<file path="src/rtl/flight_ctrl_pkg.sv">
// Shared types and limits for the flight sequencer.
// Also used by the renderer to decode state and score.
package flight_ctrl_pkg;

  localparam int YW = 10;
  localparam int SW = 14;
  localparam int LW = 2;

  typedef enum logic [1:0] {
    ST_IDLE = 2'b00,
    ST_RUN  = 2'b01,
    ST_HIT  = 2'b10,
    ST_OVER = 2'b11
  } state_e;

  localparam logic [SW-1:0] SCORE_MAX = 14'd9999;
  localparam logic [LW-1:0] LVL_MAX   = 2'd3;

endpackage

</file>
<file path="src/rtl/flight_ctrl_if.sv">
// Player/game bus: move ticks and game events in,
// sprite position and game status out.
interface flight_ctrl_if;
  import flight_ctrl_pkg::*;

  logic          start;
  logic          up_key_press;
  logic          down_key_press;
  logic          collide;
  logic          pass;
  logic [YW-1:0] y_pos;
  logic [1:0]    state;
  logic          move_en;
  logic          hit_flash;
  logic [SW-1:0] score;
  logic [LW-1:0] level;

  modport master (
    output start, up_key_press, down_key_press,
    output collide, pass,
    input  y_pos, state, move_en, hit_flash,
    input  score, level
  );

  modport slave (
    input  start, up_key_press, down_key_press,
    input  collide, pass,
    output y_pos, state, move_en, hit_flash,
    output score, level
  );

endinterface

</file>
<file path="src/rtl/btn_edge.sv">
// Button history register plus registered rising-edge pulse.
// Ports: clk, reset (async active-low), btn in, rise out.
module btn_edge (
  input  logic clk,
  input  logic reset,
  input  logic btn,
  output logic rise
);

  logic btn_q;

  always_ff @(posedge clk or negedge reset) begin
    if (!reset) begin
      btn_q <= 1'b0;
      rise  <= 1'b0;
    end else begin
      btn_q <= btn;
      rise  <= btn & ~btn_q;
    end
  end

endmodule

</file>
<file path="src/rtl/flight_ctrl.sv">
// Game sequencer: player Y, game FSM, score/level, hit timer.
// Ports: clk, reset (async active-low), bus (flight_ctrl_if.slave).
module flight_ctrl
  import flight_ctrl_pkg::*;
#(
  parameter int Y_MIN      = 0,
  parameter int Y_MAX      = 440,
  parameter int Y_START    = 240,
  parameter int STEP_UP    = 8,
  parameter int STEP_DN    = 4,
  parameter int HIT_HOLD   = 1000,
  parameter int LVL_PASSES = 10
) (
  input logic          clk,
  input logic          reset,
  flight_ctrl_if.slave bus
);

  localparam int SUBW = $clog2(LVL_PASSES);
  localparam int HCL  = $clog2(HIT_HOLD);
  // Counter keeps at least 7 bits so the flash bit exists.
  localparam int HCW  = (HCL > 7) ? HCL : 7;

  localparam logic [YW-1:0] YMIN   = YW'(Y_MIN);
  localparam logic [YW-1:0] YMAX   = YW'(Y_MAX);
  localparam logic [YW-1:0] YSTART = YW'(Y_START);
  localparam logic [YW-1:0] STUP   = YW'(STEP_UP);
  localparam logic [YW-1:0] STDN   = YW'(STEP_DN);
  localparam logic [SUBW-1:0] SUB_LAST = SUBW'(LVL_PASSES - 1);
  localparam logic [HCW-1:0]  HIT_LAST = HCW'(HIT_HOLD - 1);

  state_e          st_q, st_d;
  logic [YW-1:0]   y_q, y_d, y_up, y_dn;
  logic [YW:0]     y_sum;
  logic [SW-1:0]   sc_q, sc_d;
  logic [LW-1:0]   lv_q, lv_d;
  logic [SUBW-1:0] sub_q, sub_d;
  logic [HCW-1:0]  hit_q, hit_d;
  logic            men_q, fl_q;
  logic            start_rise;
  logic            mv_up, mv_dn;
  logic            crash, hit_done;

  btn_edge u_start (
    .clk   (clk),
    .reset (reset),
    .btn   (bus.start),
    .rise  (start_rise)
  );

  // Collide beats both ticks; up beats down.
  assign mv_up = ~bus.collide & bus.up_key_press;
  assign mv_dn = ~bus.collide & ~bus.up_key_press
               & bus.down_key_press;

  always_comb begin
    y_up  = (y_q < YMIN + STUP) ? YMIN : y_q - STUP;
    y_sum = {1'b0, y_q} + {1'b0, STDN};
    y_dn  = (y_sum >= {1'b0, YMAX}) ? YMAX
                                    : y_sum[YW-1:0];
  end

  assign crash    = mv_dn & (y_dn == YMAX);
  assign hit_done = (hit_q == HIT_LAST);

  always_ff @(posedge clk or negedge reset) begin
    if (!reset) st_q <= ST_IDLE;
    else        st_q <= st_d;
  end

  always_comb begin
    st_d = st_q;
    unique case (st_q)
      ST_IDLE: if (start_rise) st_d = ST_RUN;
      ST_RUN:  if (bus.collide | crash) st_d = ST_HIT;
      ST_HIT:  if (hit_done) st_d = ST_OVER;
      ST_OVER: if (start_rise) st_d = ST_IDLE;
      default: st_d = ST_IDLE;
    endcase
  end

  always_comb begin
    y_d   = y_q;
    sc_d  = sc_q;
    lv_d  = lv_q;
    sub_d = sub_q;
    hit_d = hit_q;
    unique case (st_q)
      ST_RUN: begin
        unique case (1'b1)
          mv_up:   y_d = y_up;
          mv_dn:   y_d = y_dn;
          default: y_d = y_q;
        endcase
        if (bus.pass) begin
          if (sc_q != SCORE_MAX) sc_d = sc_q + 1'b1;
          if (sub_q == SUB_LAST) begin
            sub_d = '0;
            if (lv_q != LVL_MAX) lv_d = lv_q + 1'b1;
          end else begin
            sub_d = sub_q + 1'b1;
          end
        end
      end
      ST_HIT: hit_d = hit_done ? '0 : hit_q + 1'b1;
      default: ;
    endcase
    // Entering or sitting in IDLE loads fresh game values.
    if (st_d == ST_IDLE) begin
      y_d   = YSTART;
      sc_d  = '0;
      lv_d  = '0;
      sub_d = '0;
      hit_d = '0;
    end
  end

  always_ff @(posedge clk or negedge reset) begin
    if (!reset) begin
      y_q   <= YSTART;
      sc_q  <= '0;
      lv_q  <= '0;
      sub_q <= '0;
      hit_q <= '0;
      men_q <= 1'b0;
      fl_q  <= 1'b0;
    end else begin
      y_q   <= y_d;
      sc_q  <= sc_d;
      lv_q  <= lv_d;
      sub_q <= sub_d;
      hit_q <= hit_d;
      men_q <= (st_d == ST_RUN);
      fl_q  <= hit_d[6];
    end
  end

  assign bus.y_pos     = y_q;
  assign bus.state     = st_q;
  assign bus.move_en   = men_q;
  assign bus.hit_flash = fl_q;
  assign bus.score     = sc_q;
  assign bus.level     = lv_q;

endmodule

</file>
<file path="src/flat_wrapper.sv">
// flat-port wrapper written by rule: the top's interface ports become plain ports
module flight_ctrl_flat import flight_ctrl_pkg::*;
#(
  parameter int Y_MIN      = 0,
  parameter int Y_MAX      = 440,
  parameter int Y_START    = 240,
  parameter int STEP_UP    = 8,
  parameter int STEP_DN    = 4,
  parameter int HIT_HOLD   = 1000,
  parameter int LVL_PASSES = 10
)
  (clk, reset, bus_start, bus_up_key_press, bus_down_key_press, bus_collide, bus_pass, bus_y_pos, bus_state, bus_move_en, bus_hit_flash, bus_score, bus_level);
  flight_ctrl_if bus_i ();
  input logic clk;
  input logic reset;
  input wire logic [$bits(bus_i.start)-1:0] bus_start;
  input wire logic [$bits(bus_i.up_key_press)-1:0] bus_up_key_press;
  input wire logic [$bits(bus_i.down_key_press)-1:0] bus_down_key_press;
  input wire logic [$bits(bus_i.collide)-1:0] bus_collide;
  input wire logic [$bits(bus_i.pass)-1:0] bus_pass;
  output wire logic [$bits(bus_i.y_pos)-1:0] bus_y_pos;
  output wire logic [$bits(bus_i.state)-1:0] bus_state;
  output wire logic [$bits(bus_i.move_en)-1:0] bus_move_en;
  output wire logic [$bits(bus_i.hit_flash)-1:0] bus_hit_flash;
  output wire logic [$bits(bus_i.score)-1:0] bus_score;
  output wire logic [$bits(bus_i.level)-1:0] bus_level;
  assign bus_i.start = bus_start;
  assign bus_i.up_key_press = bus_up_key_press;
  assign bus_i.down_key_press = bus_down_key_press;
  assign bus_i.collide = bus_collide;
  assign bus_i.pass = bus_pass;
  assign bus_y_pos = bus_i.y_pos;
  assign bus_state = bus_i.state;
  assign bus_move_en = bus_i.move_en;
  assign bus_hit_flash = bus_i.hit_flash;
  assign bus_score = bus_i.score;
  assign bus_level = bus_i.level;
  flight_ctrl #(.Y_MIN(Y_MIN), .Y_MAX(Y_MAX), .Y_START(Y_START), .STEP_UP(STEP_UP), .STEP_DN(STEP_DN), .HIT_HOLD(HIT_HOLD), .LVL_PASSES(LVL_PASSES)) u_core (.clk(clk), .reset(reset), .bus(bus_i));
endmodule
</file>
<file path="config.mk">
export PLATFORM = ihp-sg13g2
export DESIGN_NAME = flight_ctrl_flat
export DESIGN_NICKNAME = d
export VERILOG_FILES = /design/src/rtl/flight_ctrl_pkg.sv /design/src/rtl/flight_ctrl_if.sv /design/src/rtl/btn_edge.sv /design/src/rtl/flight_ctrl.sv /design/src/flat_wrapper.sv
export SDC_FILE = /design/constraint.sdc
export NUM_CORES = 1
export LEC_CHECK = 0
export BUFFER_PORTS_ARGS = -buffer_cell sg13g2_buf_2
export CORE_MARGIN = 18
export CORE_UTILIZATION = 52
export DETAILED_ROUTE_END_ITERATION = 16
export PLACE_DENSITY = 0.77
export RECOVER_POWER = 100
export SLEW_MARGIN = 10
export SYNTH_ARGS = -nofsm -noshare
export SYNTH_HDL_FRONTEND = slang
export SYNTH_SLANG_ARGS = --single-unit
</file>
<file path="constraint.sdc">
create_clock -name clk -period 1 [get_ports clk]
set_input_delay 0.05 -clock clk [delete_from_list [all_inputs] [get_ports clk]]
set_output_delay 0.05 -clock clk [all_outputs]
set_load 0.01 [all_outputs]
</file>
## Yosys cells after proc, flatten, opt, wreduce, memory -nomap -nowiden

Index checks and enable logic that the tools add are counted.
W data, S select, Z words.

- Reductions and logical operators: 13
- Order comparisons: 2
- Equality and inequality tests: 9
- Add/subtract/negate cells: 6
- Mux-type cells: 26
- Bitwise gates (word level): 9

Operators by type and width:

| operator | number |
|---|---|
| $mux W10 | 7 |
| $mux W14 | 4 |
| $pmux W10 S2 | 1 |
| $mux W2 | 9 |
| $mux W4 | 4 |
| $add A14 B1 Y14 const B | 1 |
| $ne A14 B14 Y1 const B | 1 |
| $reduce_bool A2 Y1 | 6 |
| $add A10 B3 Y11 const B | 1 |
| $ge A11 B9 Y1 const B | 1 |
| $add A10 B1 Y10 const B | 1 |
| $eq A10 B10 Y1 const B | 1 |
| $eq A10 B9 Y1 const B | 1 |
| $lt A10 B4 Y1 const B | 1 |
| $sub A10 B4 Y10 const B | 1 |
| $pmux W2 S4 | 1 |
| $and A1 B1 Y1 | 5 |
| $add A4 B1 Y4 const B | 1 |
| $eq A2 B1 Y1 const B | 2 |
| $eq A2 B2 Y1 const B | 2 |
| $eq A4 B4 Y1 const B | 1 |
| $logic_not A2 Y1 | 2 |
| $reduce_and A2 Y1 | 2 |
| $reduce_and A4 Y1 | 1 |
| 6 further kinds | 8 |

- Word-level logic and storage cells: 75
- Register bits after elaboration: 45
- Output and inout bits: 30

## Longest topological paths before layout

Gate-level depths: netlist (run 1).

- Depth after elaboration: 11
- Gate-level depth with buffers: 7

## Hierarchy

Synthesis (run 1) repeated with hierarchy kept, for this count alone.

- Cells, all modules: 275
- Area total of the unflattened synthesis: 4514.1 sq um

By module, submodules not included:

| module | instances | area each (sq um) | cells an instance |
|---|---|---|---|
| flight_ctrl | 1 | 4403.4 | 272 |
| btn_edge | 1 | 110.7 | 3 |

## Worst setup path before layout (run 1)

No wires, ideal clock.

- Path type: flip-flop to flip-flop
- From: register u_core.sc_q[2], in the netlist u_core.bus.score[2]
- To: register u_core.sc_q[11], in the netlist u_core.bus.score[11]
- Data arrival time: 0.989 ns
- Setup time: 0.121 ns
- Path slack: -0.110 ns
- Cell stages (with the launch flop): 6
- Cells stage by stage: dfrbpq_1 > nand4_1 > nor4_1 > nand2_1 > xor2_1 > nor2_2

- Cells in the longest elaborated chain, start to end: 5

RTL lines:

| element | RTL line | RTL |
|---|---|---|
| start, declared | flight_ctrl.sv:35 | `logic [SW-1:0] sc_q, sc_d;` |
| start signal, assigned | flight_ctrl.sv:121 | `sc_q <= '0;` |
| start signal, assigned | flight_ctrl.sv:129 | `sc_q <= sc_d;` |
| $add A14 B1 Y14 | flight_ctrl.sv:96 | `if (sc_q != SCORE_MAX) sc_d = sc_q + 1'b1;` |
| $mux W14 | flight_ctrl.sv:96 |  |
| $mux W14 | flight_ctrl.sv:95 | `if (bus.pass) begin` |
| $mux W14 | flight_ctrl.sv:88 | `unique case (st_q)` |
| $mux W14 | flight_ctrl.sv:109 | `if (st_d == ST_IDLE) begin` |

Parallel ways exist; a longest one is shown, timed or not. The select of a mux whose other input is x is not followed.
A chain may end at the register's enable or synchronous reset.

## Worst setup path after layout (run 1)

- From: register u_core.sc_q[5], in the netlist u_core.bus.score[5]
- To: register u_core.sc_q[0], in the netlist u_core.bus.score[0]

- Cells in the longest elaborated chain, start to end: 3

RTL lines:

| element | RTL line |
|---|---|
| $ne A14 B14 Y1 | flight_ctrl.sv:96 |
| $reduce_bool A2 Y1 (no line) | -- |
| $reduce_and A3 Y1 (no line) | -- |

No other way between the ends.

==> impl_metrics.py, run 1 <==
metrics = {
    "routing": {
        "vias": 2580,
        "ant_nets": 0,
        "drtIter0Drc": 190,
        "post_drt_via_cell_ratio": 5.85,
        "routed_wl_um": 9860,
        "firstDrtPassIters": 4,
        "wire_per_inst_um": 22.3,
        "drc": 0,
    },
    "clock_network": {
        "clockBufferDepth": 2,
        "clkTransAtPathRegs_ns": 0.05,
        "clk_latency_ns": 0.24,
        "cts.sinks": 45,
        "clockRootBuffer": "buf_4",
        "cts_tree": "done",
        "cts_made_buffers": 9,
        "htreeDepth": 3,
    },
    "layout": {
        "diodes": 0,
        "fin_area_um2": 6200,
        "fin_nets": 443,
        "synthToLayoutAreaGrowth_pct": 34.0,
        "drive_gt1_share_pct": 29.7,
        "n_fill_cell": 373,
    },
    "die": {
        "nWellTaps": 0,
        "dieWidth_um": 130,
        "ios": 37,
        "rows": 24,
        "fp.dieArea_um2": 17000,
        "start_util_pct": 54.2,
        "die_h_um": 130,
        "core_um2": 8530,
    },
    "setup_path": {
        "worstPathRequired_ns": 1.10,
        "critPathMaxFanout": 3,
        "crit_slowest_cell": "o21ai_1",
        "crit_path_cell_trace": "nor4_2, nand4_1, o21ai_1, nand3_1, o21ai_1",
        "worst_setup_path_start_kind": "flop",
        "r2r-start": "u_core.bus.score[5]",
        "cp-end-kind": "flop",
        "worstPathArrival_ns": 1.18,
        "crit_top_cell": "o21ai_1",
        "crit_start": "u_core.bus.score[5]",
        "cpLargestDelayFamily": "simple AND/OR/NAND/NOR gates",
        "worstSetupPathType": "reg2reg",
        "path_buf_inv": 0,
        "max_stage_delay_ns": 0.21,
    },
    "logic_synthesis": {
        "synth_area_um2": 4630,
        "synth_top_area_share_pct": 47.6,
        "syn_area_per_cell_um2": 15.7,
        "yosysUniqueCellTypes": 32,
        "syn_nets": 301,
        "synthTopCellsByArea": "dfrbpq_1, nor2_1, o21ai_1, xor2_1, a21oi_1",
        "synth-seq-area-share_pct": 47.6,
        "yosysWarnings": 1,
        "synth-seq-cells": 45,
        "yosysTopAreaCell": "dfrbpq_1",
        "postSynthCellCount": 294,
    },
    "grt": {
        "grt_first_pass_wirelength_um": 14900,
        "grt_pass1_vias": 2546,
        "antenna_found_initial": 0,
        "grt_usage_pct": 7.56,
        "grt_overflow": 0,
        "grt_start_max_net_pins": 9,
    },
    "sta": {
        "setup_viol": 16,
        "fin_crit_sh_pct": 108,
        "final.min_clock_period_ns": 1.08,
        "hold-worst-slack_ns": 0.111,
        "setup_ws_ns": -0.0819,
        "fin_worst_skew_ns": 0.00808,
        "slew-limit-headroom_pct": 91.5,
        "hold_viol": 0,
        "slew_violations": 0,
        "max_freq_mhz": 924,
        "rsz0062_at_grt": "yes",
        "tightest_slew_ns": 0.213,
        "drv_fanout": 0,
    },
    "pwr": {
        "p_per_area_nw_per_um2": 636,
        "max-vdd-ir-drop_mv": 8.50,
        "p_leak_uw": 0.189,
        "finalPower_uw": 3940,
    },
    "min_path": {
        "hold_path_class": "in2reg",
        "hp-start": "bus_collide",
    },
    "place": {
        "hpwl_um": 6890,
        "io_buffers": 36,
        "routabilityCongestion": 0.475,
        "place_area_um2": 5510,
    },
    "job": {
        "drv.max_cap_violation_count": 0,
    },
    "status": {
        "violations": "negative setup slack",
        "outcome": "complete, but fails checks",
    },
}
==> tightest hold or removal path: stages <==
cell and delay (ns):
buf_2 0.08, a21oi_1 0.06, a21o_1 0.11
==> routing by layer <==
metal   global-route usage [%]  up-vias  wire (µm)  share of wire [%]
Metal2                    20.0     1160       5500                 56
Metal5                       0        -          0                  0
Metal4                   0.248        0        345                3.5
Metal3                    11.2       67       4020                 41
Metal1                       -     1353          -                  -
==> repair_timing <==
action,in CTS,in global routing
gates resized for setup,16,53
setup buffers,14,21
setup endpoints to repair,22,40
hold buffers,1,0
endpoints found under the hold margin,2,0
pin swaps,17,44
==> synthesized netlist by cell type <==
| master | instances |
|---|---|
| a21o_1 | 6 |
| a21oi_1 | 18 |
| a221oi_1 | 3 |
| a22oi_1 | 7 |
| and2_1 | 14 |
| and3_1 | 4 |
| and4_1 | 2 |
| buf_1 | 7 |
| buf_2 | 3 |
| buf_8 | 1 |
| dfrbpq_1 | 45 |
| inv_1 | 12 |
| mux2_1 | 2 |
| nand2_1 | 19 |
| nand2_2 | 1 |
| nand2b_1 | 9 |
| nand3_1 | 11 |
| nand3b_1 | 4 |
| nand4_1 | 11 |
| nor2_1 | 36 |
| nor2_2 | 3 |
| nor2b_1 | 7 |
| nor3_1 | 8 |
| nor3_2 | 2 |
| nor4_1 | 6 |
| nor4_2 | 1 |
| o21ai_1 | 23 |
| or2_1 | 4 |
| or3_1 | 3 |
| or4_1 | 2 |
| xnor2_1 | 7 |
| xor2_1 | 13 |
==> power by group <==
part           internal, µW  switching (µW)  total (µW)
sequential             2620            48.5        2670
combinational           215             259         474
clock                   385             414         798
==> cell usage in the layout (no fill, tap or decap), types with 6 or more instances in the layout <==
cell,netlist,final
a21o_1,6,6
nand3_1,11,11
buf_2,3,49
a22oi_1,7,7
and2_1,14,13
dfrbpq_1,45,24
a21oi_1,18,10
nand2b_1,9,7
nand4_1,11,11
nor2_1,36,31
nor3_2,2,8
xor2_1,13,13
buf_4,0,18
nor2b_1,7,6
o21ai_1,23,23
dfrbpq_2,0,21
a21oi_2,0,8
xnor2_1,7,7
buf_1,7,83
nor2_2,3,8
inv_1,12,15
nand2_1,19,15
==> state kept, by name, indices dropped and copies added, names as in the netlist <==
name and cells:
u_core.bus.state 2, u_core.bus.level 2, u_core.u_start.rise 1, u_core.bus.move_en 1, u_core.sub_q 4, u_core.bus.score 14, u_core.bus.y_pos 10, u_core.u_start.btn_q 1
u_core.hit_q 10
==> path summary, 6_finish.rpt <==
path                                             to  depth (start not counted)  slack (ns)
worst max-delay path            u_core.bus.score[0]                          5       -0.08
worst min-delay path            u_core.bus.state[0]                          3        0.11
worst max register to register  u_core.bus.score[0]                          5       -0.08
worst min register to register  u_core.u_start.rise                          1        0.23
max in group asynchronous       u_core.bus.score[4]                          3        0.34
min in group asynchronous       u_core.bus.y_pos[9]                          1        0.15
==> stage by stage <==
step	cells	utilization, %	setup WS, ns	setup TNS [ns]
after detailed placement	393	64.6	-0.0423	-0.213
after CTS	424	68.7	-0.0184	-0.0493
after floorplan	294	-	-0.0942	-0.322
final	441	72.7	-0.0819	-0.430
after global placement	393	64.6	-0.0199	-0.0515
after global routing	441	72.7	-0.132	-2.42
==> area by class of cell <==
| cell class | count | area [µm²] | area share [%] |
|---|---|---|---|
| sequential | 45 | 2240 | 36.2 |
| clock buffer | 13 | 160 | 2.57 |
| multi-input combinational | 226 | 2440 | 39.3 |
| inverter | 12 | 65.3 | 1.05 |
| timing repair buffer | 142 | 1280 | 20.7 |
| clock inverter | 3 | 16.3 | 0.263 |
==> kinds of logic after synthesis <==
group / after synthesis / share of synthesized area, %
buf+inv: 23 / 3.61
xor+xnor: 20 / 6.27
flops: 45 / 47.6
simple gates: 147 / 29.4
mux: 2 / 0.784
compound gates: 57 / 12.3
Note: power is estimated with default switching activity, not from simulation.
==> run 2: changes to the inputs <==
Settings changed: CORE_UTILIZATION 52 to 30, PLACE_DENSITY 0.77 to not set.
==> run 2 against run 1 <==
  * The flow still finishes with violations (negative setup slack)
  * Count of clock-buffer cells in the layout fell by 1
  * Register-to-register slack is essentially flat
  * Routed wire length grew 0.93%
  * Die area increased by 51%
  * Via count rose by 2.6%
  * Fmax is 0.82% lower
  * Sequential power hardly changed
==> impl_metrics.py, run 2 (same netlist as run 1, synthesis figures left out) <==
metrics = {
    "pwr": {
        "power_frac_clock_pct": 20.3,
        "p_leak_uw": 0.574,
        "p_sw_uw": 733,
        "pwr-share-comb_pct": 12.2,
        "p_per_area_nw_per_um2": 635,
        "max-vdd-ir-drop_mv": 12.1,
        "internal-power_uw": 3200,
        "pwr-share-seq_pct": 67.5,
        "swShare_pct": 18.7,
    },
    "layout": {
        "layout_commonest_cell": "buf_1",
        "fin_area_um2": 6200,
        "drive_gt1_share_pct": 21.8,
        "fin_nets": 453,
        "largest_reg_flops": 14,
        "synthToLayoutAreaGrowth_pct": 33.9,
        "diodes": 0,
        "layout_common_cells": "buf_1, dfrbpq_1, buf_2",
    },
    "status": {
        "violations": "negative setup slack",
        "outcome": "complete, but fails checks",
    },
    "routing": {
        "drtIter0Drc": 207,
        "vias": 2648,
        "drc": 0,
        "firstDrtPassIters": 5,
        "routed_wl_um": 9950,
        "wire_per_inst_um": 22.1,
        "ant_nets": 0,
        "post_drt_via_cell_ratio": 5.88,
    },
    "clock_network": {
        "htreeDepth": 3,
        "clk_latency_ns": 0.23,
        "clockRootBuffer": "buf_4",
        "clockBufferDepth": 2,
        "clkTransAtPathRegs_ns": 0.05,
        "cts_made_buffers": 9,
        "cts_tree": "done",
        "cts.sinks": 45,
    },
    "die": {
        "fp.dieArea_um2": 25700,
        "ios": 37,
        "die_h_um": 160,
        "start_util_pct": 30.9,
        "core_um2": 15000,
        "nWellTaps": 0,
        "dieWidth_um": 160,
        "rows": 32,
    },
    "sta": {
        "fin_crit_sh_pct": 109,
        "setup-tns-final_ns": -0.908,
        "final.min_clock_period_ns": 1.09,
        "setup_ws_ns": -0.0908,
        "tightest_slew_ns": 0.228,
        "setup_viol": 28,
        "max_freq_mhz": 917,
        "rsz0062_at_grt": "yes",
        "slew-limit-headroom_pct": 90.9,
        "slew_violations": 0,
        "hold_viol": 0,
        "fin_worst_skew_ns": 0.00873,
        "drv_fanout": 0,
    },
    "place": {
        "hpwl_um": 7740,
        "routabilityCongestion": 0.474,
        "io_buffers": 36,
        "pre_cts_ws_ns": -0.0762,
        "place_area_um2": 5700,
    },
    "grt": {
        "grt_overflow": 0,
        "grt_first_pass_wirelength_um": 15900,
        "grt_pass1_vias": 2628,
        "grt_usage_pct": 5.29,
        "grt_start_max_net_pins": 9,
        "antenna_found_initial": 0,
    },
    "setup_path": {
        "worstPathArrival_ns": 1.20,
        "cp-end-kind": "flop",
        "worstSetupPathType": "reg2reg",
        "worstPathRequired_ns": 1.11,
        "worst_setup_path_start_kind": "flop",
        "critPathMaxFanout": 2,
    },
    "min_path": {
        "hold_path_class": "in2reg",
    },
    "job": {
        "drv.max_cap_violation_count": 0,
    },
}
[run 2: routing by layer]
layer   up-vias  routed length [µm]  global-route usage (%)
Metal1     1370                   -                       -
Metal2     1213                5370                    13.9
Metal3       65                4190                    8.03
Metal4        0                 389                       0
Metal5        -                   0                       0
[run 2: layout make-up]
| type | count | area [µm²] |
|---|---|---|
| multi-input combinational | 226 | 2420 |
| clock inverter | 3 | 16.3 |
| fill | 961 | 8780 |
| inverter | 12 | 70.8 |
| clock buffer | 12 | 152 |
| sequential | 45 | 2220 |
| timing repair buffer | 152 | 1320 |
[run 2: power groups by stage]
stage / Sequential, µW / Combinational (µW) / Clock [µW]
after floorplan: 2730 / 203 / 0
after global placement: 2690 / 433 / 0
after detailed placement: 2690 / 451 / 0
after CTS: 2650 / 468 / 830
after global routing: 2670 / 542 / 905
final: 2660 / 480 / 797
[run 2: stage by stage]
step / std cells / utilization, % / hold WS [ns] / power (µW)
4_1_cts: 439 / 40.0 / 0.0561 / 3950
3_3_place_gp: 417 / 38.1 / 0.147 / 3120
2_1_floorplan: 294 / - / 0.0822 / 2940
6_report: 450 / 41.4 / 0.0680 / 3930
3_5_place_dp: 417 / 38.1 / 0.148 / 3140
5_1_grt: 450 / 41.4 / 0.0434 / 4110
[run 2: worst paths after layout]
kind,end,slack [ns],startpoint,cells after the start
setup / recovery,u_core.bus.score[4],-0.09,u_core.bus.score[4],8
hold / removal,u_core.bus.state[1],0.07,bus_collide,3
setup reg to reg,u_core.bus.score[4],-0.09,u_core.bus.score[4],8
hold reg to reg,u_core.u_start.rise,0.23,u_core.u_start.btn_q,1
max in group asynchronous,u_core.bus.y_pos[9],0.43,reset,3
min in group asynchronous,u_core.hit_q[9],0.15,reset,1
[run 2: worst max-delay path, stage by stage, from the launching register on]
cell      delay [ns]
dfrbpq_1        0.18
nor4_1          0.16
nand4_1         0.20
buf_1           0.12
buf_1           0.07
buf_1           0.06
and2_1          0.08
nand2b_1        0.04
a21oi_1         0.06
[run 2: timing repair]
action,in CTS,in global routing
pin swaps,17,35
endpoints found under the hold margin,2,0
setup buffers,7,14
hold buffers,1,0
gates resized for setup,18,44
setup endpoints to repair,37,40
==> run 3: changes to the inputs <==
Settings changed: BUFFER_PORTS_ARGS -buffer_cell sg13g2_buf_2 to -buffer_cell sg13g2_buf_4.
==> run 3 against run 2 <==
  * The flow still finishes with violations (negative setup slack)
  * Die area unchanged
  * First-iteration DRC count decreased by 8.2%
  * Sequential share of layout area decreased by 1.4 points
  * Routed wire length increased by 7.1%
  * Sequential cell count unchanged
  * Total power increased by 0.87%
  * Setup slack improved by 0.035 ns
  * Register-to-register slack improved by 0.04 ns
  * Fmax increased by 3.4%
  * Core utilization increased by 2.1 points
  * Count of clock-buffer cells in the layout increased by 1
  * Final area increased by 5.0%
  * Critical path type unchanged
  * Largest cell class unchanged
==> impl_metrics.py, run 3 (same netlist as run 1, synthesis figures left out) <==
metrics = {
    "status": {
        "outcome": "complete, but fails checks",
        "violations": "negative setup slack",
    },
    "pwr": {
        "power_frac_clock_pct": 20.8,
        "p_sw_uw": 745,
        "finalPower_uw": 3970,
        "swShare_pct": 18.8,
        "p_per_area_nw_per_um2": 609,
        "internal-power_uw": 3220,
        "pwr-share-seq_pct": 66.9,
        "p_leak_uw": 0.560,
        "pwr-share-comb_pct": 12.3,
        "max-vdd-ir-drop_mv": 7.71,
    },
    "die": {
        "dieWidth_um": 160,
        "start_util_pct": 30.9,
        "ios": 37,
        "die_h_um": 160,
        "core_um2": 15000,
        "fp.dieArea_um2": 25700,
        "rows": 32,
        "nWellTaps": 0,
    },
    "setup_path": {
        "worstPathArrival_ns": 1.16,
        "worstSetupPathType": "reg2reg",
        "r2r-start": "u_core.bus.state[1]",
        "cp-end-kind": "flop",
        "worstPathRequired_ns": 1.11,
        "critPathMaxFanout": 5,
        "worst_setup_path_start_kind": "flop",
        "crit_start": "u_core.bus.state[1]",
    },
    "grt": {
        "antenna_found_initial": 0,
        "grt_first_pass_wirelength_um": 15900,
        "grt_start_max_net_pins": 9,
        "grt_pass1_vias": 2542,
        "grt_usage_pct": 5.28,
        "grt_overflow": 0,
    },
    "clock_network": {
        "htreeDepth": 3,
        "clkTransAtPathRegs_ns": 0.05,
        "clockRootBuffer": "buf_4",
        "cts_tree": "done",
        "clk_latency_ns": 0.23,
        "clockBufferDepth": 2,
        "cts_made_buffers": 9,
        "cts.sinks": 45,
    },
    "place": {
        "pre_cts_ws_ns": -0.0568,
        "place_area_um2": 5790,
        "io_buffers": 36,
        "hpwl_um": 7550,
        "routabilityCongestion": 0.477,
    },
    "sta": {
        "setup-tns-final_ns": -0.354,
        "max_freq_mhz": 947,
        "hold_viol": 0,
        "tightest_slew_ns": 0.231,
        "drv_fanout": 0,
        "setup_viol": 17,
        "fin_worst_skew_ns": 0.00764,
        "setup_ws_ns": -0.0555,
        "slew_violations": 0,
        "final.min_clock_period_ns": 1.06,
        "rsz0062_at_grt": "yes",
        "fin_crit_sh_pct": 106,
        "slew-limit-headroom_pct": 90.8,
    },
    "routing": {
        "wire_per_inst_um": 23.3,
        "firstDrtPassIters": 5,
        "routed_wl_um": 10700,
        "drc": 0,
        "drtIter0Drc": 190,
        "post_drt_via_cell_ratio": 5.97,
        "ant_nets": 0,
        "vias": 2734,
    },
    "layout": {
        "final_core_util_pct": 43.4,
        "diodes": 0,
        "n_fill_cell": 949,
        "layout_commonest_cell": "buf_1",
        "fin_nets": 460,
        "drive_gt1_share_pct": 27.3,
        "fin_area_um2": 6510,
        "synthToLayoutAreaGrowth_pct": 40.7,
        "largest_reg_flops": 14,
        "layout_common_cells": "buf_1, buf_4, nor2_1",
    },
    "min_path": {
        "hold_path_class": "in2reg",
        "hp-start": "bus_collide",
    },
    "job": {
        "drv.max_cap_violation_count": 0,
    },
}
run 3: final cells by class:
cell class	instances	area [µm²]	share of cell area, %
inverters	12	65.3	1.00
clock inverters	3	16.3	0.251
flip-flops and latches	45	2240	34.4
multi-input cells	226	2420	37.2
clock buffers	13	160	2.45
repair buffers	159	1600	24.6
run 3: worst max-delay path, stage by stage, from the launching register on:
cell and delay, ns:
dfrbpq_2 0.21, nand2b_1 0.13, or3_1 0.20, buf_2 0.12, nor2_1 0.08, a22oi_1 0.12
a21oi_1 0.08
run 3: final timing paths:
kind | endpoint | slack, ns | depth (start not counted)
worst min register to register | u_core.u_start.rise | 0.24 | 1
min in group asynchronous | u_core.hit_q[4] | 0.27 | 2
worst min-delay path | u_core.bus.state[1] | 0.1 | 3
max in group asynchronous | u_core.hit_q[1] | 0.42 | 3
worst max register to register | u_core.bus.y_pos[3] | -0.06 | 6
worst max-delay path | u_core.bus.y_pos[3] | -0.06 | 6
run 3: routing by layer:
metal,global-route usage (%),up-vias,wire length (µm)
Metal1,-,1391,-
Metal5,0,-,4
Metal4,0.0532,2,477
Metal3,7.90,106,4300
Metal2,13.9,1235,5870
run 3: power by group through the flow:
stage | sequential [µW] | combinational, µW | clock (µW)
2_1_floorplan | 2730 | 203 | 0
3_3_place_gp | 2690 | 440 | 0
3_5_place_dp | 2690 | 454 | 0
4_1_cts | 2650 | 471 | 861
5_1_grt | 2660 | 554 | 935
6_report | 2660 | 487 | 824
run 3: stage by stage:
step	hold WS [ns]	std cells
after floorplan	0.0822	294
after global placement	0.145	406
after detailed placement	0.146	406
after CTS	0.0881	434
after global routing	0.0880	458
final	0.0997	458
run 3: repair_timing:
item | CTS | global route
hold buffers | 1 | 0
endpoints found under the hold margin | 2 | 0
resized for setup | 12 | 49
setup buffers | 12 | 26
endpoints found under the setup margin | 27 | 37
pin swaps | 11 | 47
